### src/rtl/pdua_pkg.sv
// pdua_pkg: shared types and limits for the PDUA interrupt controller.
// Holds FSM state encoding, channel-count bounds and default vector base.
package pdua_pkg;

  localparam int NUM_CH_MIN = 2;
  localparam int NUM_CH_MAX = 16;

  localparam logic [7:0] VEC_BASE_DEF = 8'hF0;

  typedef enum logic [1:0] {
    ST_IDLE    = 2'd0,
    ST_REQ     = 2'd1,
    ST_SERVICE = 2'd2
  } state_t;

endpackage

### src/rtl/pdua_prio_enc.sv
// pdua_prio_enc: lowest-index-wins priority encoder.
// Ports: req[N] in; idx (index of lowest set bit), vld (any bit set) out.
module pdua_prio_enc #(
  parameter int N = 8,
  parameter int W = $clog2(N)
) (
  input  logic [N-1:0] req,
  output logic [W-1:0] idx,
  output logic         vld
);

  // Scan downward so the lowest set bit is the last write.
  always_comb begin
    idx = '0;
    vld = 1'b0;
    for (int i = N - 1; i >= 0; i--) begin
      if (req[i]) begin
        idx = W'(i);
        vld = 1'b1;
      end
    end
  end

endmodule

### src/rtl/pdua_int_ctrl.sv
// pdua_int_ctrl: prioritized interrupt controller, IDLE->REQ->SERVICE FSM.
// Ports: clk, rst (async low), irq_in, mask_wr/mask_data, int_ack, int_eoi
//   in; int_req, int_vec, int_id, mask_q, busy out.
// Build option PDUA_INT_EDGE_EN: rising-edge pending (ack clears);
//   default build: pending follows the synchronized level.
module pdua_int_ctrl
  import pdua_pkg::*;
#(
  parameter int NUM_CH = 8,
  parameter int VEC_WIDTH = 8,
  parameter logic [VEC_WIDTH-1:0] VEC_BASE =
    VEC_WIDTH'(VEC_BASE_DEF)
) (
  input  logic                      clk,
  input  logic                      rst,
  input  logic [NUM_CH-1:0]         irq_in,
  input  logic                      mask_wr,
  input  logic [NUM_CH-1:0]         mask_data,
  input  logic                      int_ack,
  input  logic                      int_eoi,
  output logic                      int_req,
  output logic [VEC_WIDTH-1:0]      int_vec,
  output logic [$clog2(NUM_CH)-1:0] int_id,
  output logic [NUM_CH-1:0]         mask_q,
  output logic                      busy
);

  localparam int IDW = $clog2(NUM_CH);

  logic [NUM_CH-1:0] sync1;
  logic [NUM_CH-1:0] sync2;
  logic [NUM_CH-1:0] pending;
  logic [NUM_CH-1:0] eligible;

  state_t         state;
  state_t         state_nxt;
  logic [IDW-1:0] id_q;
  logic [IDW-1:0] id_nxt;
  logic [IDW-1:0] win_idx;
  logic           win_vld;
  logic           req_q;

  always_ff @(posedge clk or negedge rst) begin
    if (!rst) begin
      sync1 <= '0;
      sync2 <= '0;
    end else begin
      sync1 <= irq_in;
      sync2 <= sync1;
    end
  end

  always_ff @(posedge clk or negedge rst) begin
    if (!rst) begin
      mask_q <= '1;
    end else if (mask_wr) begin
      mask_q <= mask_data;
    end
  end

`ifdef PDUA_INT_EDGE_EN
  logic [NUM_CH-1:0] sync_d;
  logic [NUM_CH-1:0] clr;

  always_comb begin
    clr = '0;
    if (state == ST_REQ && int_ack) begin
      clr[id_q] = 1'b1;
    end
  end

  // Set wins over a same-cycle ack clear.
  always_ff @(posedge clk or negedge rst) begin
    if (!rst) begin
      sync_d  <= '0;
      pending <= '0;
    end else begin
      sync_d  <= sync2;
      pending <= (pending & ~clr) | (sync2 & ~sync_d);
    end
  end
`else
  assign pending = sync2;
`endif

  assign eligible = pending & ~mask_q;

  pdua_prio_enc #(
    .N (NUM_CH),
    .W (IDW)
  ) u_prio (
    .req (eligible),
    .idx (win_idx),
    .vld (win_vld)
  );

  always_ff @(posedge clk or negedge rst) begin
    if (!rst) begin
      state <= ST_IDLE;
      id_q  <= '0;
      req_q <= 1'b0;
    end else begin
      state <= state_nxt;
      id_q  <= id_nxt;
      req_q <= (state_nxt == ST_REQ);
    end
  end

  // Eligibility is only sampled in IDLE, so masking in REQ cannot
  // withdraw an outstanding request.
  always_comb begin
    state_nxt = state;
    id_nxt    = id_q;
    unique case (state)
      ST_IDLE: begin
        if (win_vld) begin
          state_nxt = ST_REQ;
          id_nxt    = win_idx;
        end
      end
      ST_REQ: begin
        if (int_ack) state_nxt = ST_SERVICE;
      end
      ST_SERVICE: begin
        if (int_eoi) state_nxt = ST_IDLE;
      end
      default: state_nxt = ST_IDLE;
    endcase
  end

  assign int_req = req_q;
  assign int_id  = id_q;
  assign int_vec = VEC_BASE + VEC_WIDTH'(id_q);
  assign busy    = (state != ST_IDLE);

endmodule

### config.mk
export PLATFORM = ihp-sg13g2
export DESIGN_NAME = pdua_int_ctrl
export DESIGN_NICKNAME = d
export VERILOG_FILES = /design/src/rtl/pdua_pkg.sv /design/src/rtl/pdua_prio_enc.sv /design/src/rtl/pdua_int_ctrl.sv
export SDC_FILE = /design/constraint.sdc
export NUM_CORES = 1
export LEC_CHECK = 0
export ABC_AREA = 1
export ABC_CLOCK_PERIOD_IN_PS = 1000
export BUFFER_PORTS_ARGS = -buffer_cell sg13g2_buf_2
export CAP_MARGIN = 40
export CELL_PAD_IN_SITES_DETAIL_PLACEMENT = 0
export CELL_PAD_IN_SITES_GLOBAL_PLACEMENT = 1
export CORE_MARGIN = 25
export CORE_UTILIZATION = 39
export DETAILED_ROUTE_END_ITERATION = 12
export GPL_TIMING_DRIVEN = 0
export PLACE_DENSITY = 0.8
export SLEW_MARGIN = 10
export SYNTH_ARGS = -nofsm -noshare
export SYNTH_HDL_FRONTEND = slang
export SYNTH_SLANG_ARGS = --single-unit
### constraint.sdc
create_clock -name clk -period 1 [get_ports clk]
set_input_delay 0 -clock clk [delete_from_list [all_inputs] [get_ports clk]]
set_output_delay 0 -clock clk [all_outputs]
set_load 0.01 [all_outputs]
==> reports/metrics.csv, run 1 <==
metric,value,unit
cell taking the most area after synthesis,dfrbpq_1,
root buffer cell,buf_4,
RSZ-0062 raised after global routing,false,
Die W,123,um
Starting Density,42.2,%
number of max-cap violations,0,
"Clk Latency, worst-skew pair",0.21,ns
Pleak,0.147,uW
"Distinct cells, synth",15,
die footprint,15100,um2
Yosys Warn Count,1,
Die Span Y,123,um
"Avg Cell Area, Syn",19.5,um2
"Hold Vio Cnt, Final",0,
"count leader, synth",dfrbpq_1,
Worst Skew,0.00331,ns
initial antenna violation count,0,
reg2reg start,mask_q[0],
Clock Path Buffers,2,
simple-gate share of the synthesized area,17.2,%
top post-synthesis cells by area,"dfrbpq_1 (69%), nand2_2 (6.8%), a21oi_1 (4.4%)",
Worst setup SP type,flop,
# rows,18,
multiplexer area fraction after synthesis,0,%
postcts setup bufs,0,
Core ar.,4900,um2
hold_ws,0.0108,ns
CTS-repair resized insts,0,
highest clock rate,1240,MHz
#FFs+latches synth,29,
vias per cell,4.55,
register area share after synthesis,68.7,%
htree depth,3,
post-detailed-routing wire length,3.97,mm
Hold Crit Class,primary input to flop,
gpl congestion,0.497,
DR iter-0 viols,32,
power per cell area,1010,nW/um2
first drt pass iteration count,4,
CP endpoint kind,flop,
Tapcells,0,
via count,824,
R2R depth,7,
pin count of the biggest net entering global routing,9,
Worst R2R End,int_id[1],
n_diodes,0,
I/O Pins,42,
total congestion overflow,0,
Rel. slew slack,90.8,%
Main synth FF type,dfrbpq_1,
Clock transition at path regs,0.04,ns
post-synthesis compound-gate area fraction,6.84,%
largest family of logic cells by synthesized area,simple AND/OR/NAND/NOR gates,
hold_buf cts,18,
P&R area growth vs syn,40.3,%
Worst Setup Path Type,flop to flop,
Synth Cell Area,2070,um2
crit path launch,mask_q[0],
vias in the first global route,907,
VDD IR max,0.00602,V
Crit Path Max Fanout,5,
crit path DAT,0.89,ns
final setup fails,0,
Buffers on Ports,36,
CTS tree,done,
clk sink count,29,
CTS Buf Count,9,
average wire per standard cell,21.9,um
Max Transition Viols Final,0,
final worst-path cycle share,80.4,%
worst slew pin tran,0.231,ns
synthesized instance count,106,
final setup TNS,0,ns
Synth top cells by count,"dfrbpq_1 (29), nand2_2 (13), inv_1 (11)",
number of nets in the layout,201,
max-fanout violation count,0,
post-synth top area share,68.7,%
reg2reg setup slack,0.20,ns
fin crit period,0.804,ns
detailed placer's ending HPWL,3.01,mm
total global-route track usage,3.87,%
worst setup path endpoint,int_id[1],
xor/xnor share of the synthesized area,0,%
first-pass GRT wire length,6.21,mm
share of post-route cells with drive strength above 1,35.9,%
DRC,0,
antenna-violating nets left,0,
status,"finished, final reports clean",
WP data required,1.09,ns
[cell families after synthesis]
| logic type | Yosys count |
|---|---|
| compound gates | 15 |
| buf+inv | 21 |
| flops | 29 |
| other cells | 2 |
| simple gates | 39 |
[registers in the layout (all words and copies together) (netlist names)]
signal   count
int_id       3
state        2
mask_q       8
pending      8
sync1        8
[how the worst min path moves through the flow]
stage	startpoint	to	slack (ns)	cells past startpoint
global placement	irq_in[6]	sync1[6]	0.09	1
global route	mask_wr	mask_q[0]	0.01	3
detailed placement	irq_in[6]	sync1[6]	0.09	1
finish	mask_wr	mask_q[2]	0.01	3
floorplan	irq_in[0]	sync1[0]	0.03	0
CTS	mask_wr	mask_q[2]	0.001	3
[where the power goes]
part | total, uW | switching [uW] | internal (uW)
registers | 1790 | 66.0 | 1730
clock network | 604 | 267 | 337
logic | 536 | 265 | 270
[critical path: stages (launching register included)]
cell and delay, ns:
dfrbpq_1 0.20, nand2_2 0.04, nand2_1 0.08, nor2_2 0.07, nor2_2 0.04, a21oi_2 0.12, nand2_1 0.08, o21ai_1 0.04
[per-layer routing]
metal	track usage, %	routed length (um)	share of wire [%]	up-vias
Metal4	0	5	0.13	0
Metal3	6.03	1720	43	2
Metal5	0	0	0	-
Metal1	-	-	-	483
Metal2	9.90	2250	57	339
[cell type report]
cell class,instances,area [um2]
clock buffers,9,131
fillers,256,2000
multi-input cells,54,497
inverters,12,70.8
clock inverters,3,16.3
repair buffers,60,664
plain buffers,9,65.3
tie cells,5,36.3
flip-flops and latches,29,1420
[cells in the final DEF (no fill, tap or decap)]
| cell | netlist | layout |
|---|---|---|
| buf_2 | 0 | 36 |
| tiehi | 1 | 4 |
| nor2_2 | 4 | 4 |
| inv_1 | 11 | 14 |
| a21oi_1 | 10 | 10 |
| nand2_2 | 13 | 13 |
| dlygate4sd3_1 | 0 | 18 |
| nand2_1 | 9 | 9 |
| o21ai_1 | 4 | 4 |
| buf_1 | 9 | 15 |
| buf_4 | 0 | 9 |
| tielo | 1 | 1 |
| dfrbpq_1 | 29 | 29 |
| nor2b_2 | 1 | 1 |
| nand2b_1 | 3 | 3 |
| a21oi_2 | 1 | 1 |
| nor2_1 | 9 | 9 |
| inv_4 | 1 | 1 |
[metrics by stage]
stage	total power, uW	area (um2)	util (%)	worst slack, ns	cells
finish	2930	2900	59.2	0.196	181
global route	3080	2900	59.2	0.0962	181
CTS	2970	2900	59.2	0.183	181
detailed placement	2310	2460	50.2	0.198	151
global placement	2290	2420	49.3	0.217	145
floorplan	2080	2090	-	0.268	109
No activity file was read; power rests on OpenSTA's default activity.
==> inputs of run 2 (changes only) <==
--- a/config.mk
+++ b/config.mk
@@ -6,7 +6,7 @@
 export NUM_CORES = 1
 export LEC_CHECK = 0
 export ABC_AREA = 1
-export ABC_CLOCK_PERIOD_IN_PS = 1000
+export ABC_CLOCK_PERIOD_IN_PS = 800
 export BUFFER_PORTS_ARGS = -buffer_cell sg13g2_buf_2
 export CAP_MARGIN = 40
 export CELL_PAD_IN_SITES_DETAIL_PLACEMENT = 0
==> constraint.sdc (replaced) <==
create_clock -name clk -period 0.8 [get_ports clk]
set_input_delay 0 -clock clk [delete_from_list [all_inputs] [get_ports clk]]
set_output_delay 0 -clock clk [all_outputs]
set_load 0.01 [all_outputs]
==> reports/metrics.csv, run 2 (synthesis gave the netlist of run 1 again) <==
metric,value,unit,change
"Clk Latency, worst-skew pair",0.21,ns,about the same
vias per cell,4.55,,about the same
HP Start,mask_wr,,unchanged
DR iter-0 viols,20,,was 32
final setup fails,1,,was 0
Rel. slew slack,90.8,%,about the same
flip-flop and latch area,1430,um2,was 1420 um2
Regs by FF count,"mask_q x8, pending x8, sync1 x8",,unchanged
share of post-route cells with drive strength above 1,40.3,%,was 35.9%
reg2reg start,mask_q[1],,was mask_q[0]
R2R depth,7,,unchanged
Metal2 wire length,2.26,mm,was 2.25 mm
status,"complete, but fails checks",,"was finished, final reports clean"
CTS tree,done,,unchanged
Crit Path Max Fanout,5,,unchanged
P&R area growth vs syn,43.1,%,was 40.3%
die footprint,15100,um2,unchanged
Buffers on Ports,36,,unchanged
Worst setup SP type,flop,,unchanged
clk sink count,29,,unchanged
root buffer cell,buf_4,,unchanged
Worst R2R End,state[0],,was int_id[1]
CP endpoint kind,flop,,unchanged
gpl congestion,0.497,,unchanged
Core ar.,4900,um2,unchanged
WP data required,0.90,ns,was 1.09 ns
Layout Cells excl Fill,186,,was 181
initial antenna violation count,0,,unchanged
Hold Path Depth,3,,unchanged
total length of routed Metal3 wires,1.73,mm,was 1.72 mm
Multi-input gate area,504,um2,was 497 um2
# rows,18,,unchanged
crit path DAT,0.90,ns,was 0.89 ns
total global-route track usage,3.87,%,unchanged
Worst Skew,0.00372,ns,was 0.00331 ns
fill cell count,257,,was 256
Worst Setup Path Type,flop to flop,,unchanged
pin count of the biggest net entering global routing,9,,unchanged
Starting Density,42.2,%,unchanged
setup ws final,-0.0000450,ns,was 0.196 ns
I/O Pins,42,,unchanged
Die Span Y,123,um,unchanged
DRC,0,,unchanged
Final Core Density,60.4,%,was 59.2%
htree depth,3,,unchanged
detailed placer's ending HPWL,3.01,mm,unchanged
antenna-violating nets left,0,,unchanged
number of nets in the layout,206,,was 201
CTS Buf Count,9,,unchanged
final worst-path cycle share,100,%,was 80.4%
power per cell area,1250,nW/um2,was 1010 nW/um2
first-pass GRT wire length,6.21,mm,unchanged
total congestion overflow,0,,unchanged
Metal4 Routed Length,42,um,was 5 um
Tapcells,0,,unchanged
n_diodes,0,,unchanged
RSZ-0062 raised after global routing,true,,was false
Clock Path Buffers,2,,unchanged
most frequent cells in the layout,"buf_2 (36), dfrbpq_1 (22), buf_1 (20)",,"was buf_2 (36), dfrbpq_1 (29), dlygate4sd3_1 (18)"
number of max-cap violations,0,,unchanged
"commonest non-fill, non-tap cell in the layout",buf_2,,unchanged
Die W,123,um,unchanged
highest clock rate,1250,MHz,was 1240 MHz
placed insts,151,,unchanged
WHS Endpoint,mask_q[2],,unchanged
vias in the first global route,907,,unchanged
Hold Crit Class,primary input to flop,,unchanged
first drt pass iteration count,4,,unchanged
"Hold Vio Cnt, Final",0,,unchanged
fin crit period,0.800,ns,was 0.804 ns
average wire per standard cell,21.7,um,was 21.9 um
failing checks,negative setup slack,,
worst slew pin tran,0.232,ns,was 0.231 ns
Clock transition at path regs,0.04,ns,about the same
max-fanout violation count,0,,unchanged
Pleak,0.144,uW,was 0.147 uW
Max Transition Viols Final,0,,unchanged
via count,846,,was 824
VDD IR max,0.00950,V,was 0.00602 V
reg2reg setup slack,-0.00005,ns,was 0.20 ns
post-detailed-routing wire length,4.04,mm,was 3.97 mm
run 2: cell types whose count changed in the layout (fill, tap and decap cells not counted), moves of 2 or more:
cell      previous run  this run
dfrbpq_1            29        22
buf_1               15        20
nand2_1              9         7
nand2_2             13        15
dfrbpq_2             0         7
run 2: power breakdown:
| group | switching (uW) | internal, uW | total [uW] |
|---|---|---|---|
| Combinational | 346 | 356 | 702 |
| Clock | 330 | 421 | 751 |
| Sequential | 83.2 | 2170 | 2250 |
run 2: through the flow:
stage | setup slack [ns] | setup TNS, ns | total power [uW] | hold WS (ns) | cell area, um2
after floorplan | 0.0683 | 0 | 2600 | 0.0322 | 2090
after global placement | 0.0165 | 0 | 2860 | 0.0910 | 2420
after detailed placement | -0.00238 | -0.00238 | 2890 | 0.0912 | 2460
after CTS | 0.00363 | 0 | 3720 | 0.000323 | 2910
after global routing | -0.0551 | -0.132 | 3900 | 0.0108 | 2960
final | -0.0000450 | -0.0000450 | 3710 | 0.00962 | 2960
run 2: repair_timing:
action                                  in CTS  in global routing
resized for setup                            4                  6
setup buffers                                0                  5
endpoints found under the setup margin       2                  3
hold buffers                                18                  0
pin swaps                                    2                  3
endpoints found under the hold margin       18                  0
run 2: final cells by class:
type                    count  share of cell area [%]
repair buffers             65                    23.7
tie cells                   5                    1.23
multi-input cells          54                    17.0
clock buffers               9                    4.41
flip-flops and latches     29                    48.4
plain buffers               9                    2.21
inverters                  12                    2.45
clock inverters             3                   0.552
run 2: layer usage:
metal / up-vias / share of wire [%] / global-route usage (%)
Metal5: - / 0 / 0
Metal4: 0 / 1.0 / 0
Metal2: 345 / 56 / 9.90
Metal3: 8 / 43 / 6.03
Metal1: 493 / - / -
run 2: worst max-delay path, cell delays in order, from the launching register on:
cell and delay [ns]:
dfrbpq_2 0.20, nand2_2 0.04, nand2_2 0.06, nor2_2 0.07, nor2_2 0.04, a21oi_2 0.13
buf_1 0.11, o21ai_1 0.04
run 2: worst max-delay path by stage:
stage	start	endpoint	depth (start not counted)
finish	mask_q[1]	state[0]	7
floorplan	state[0]	int_id[0]	7
CTS	mask_q[3]	int_id[1]	7
detailed placement	mask_q[0]	int_id[1]	7
global route	mask_q[0]	state[0]	7
global placement	mask_q[1]	int_id[0]	7
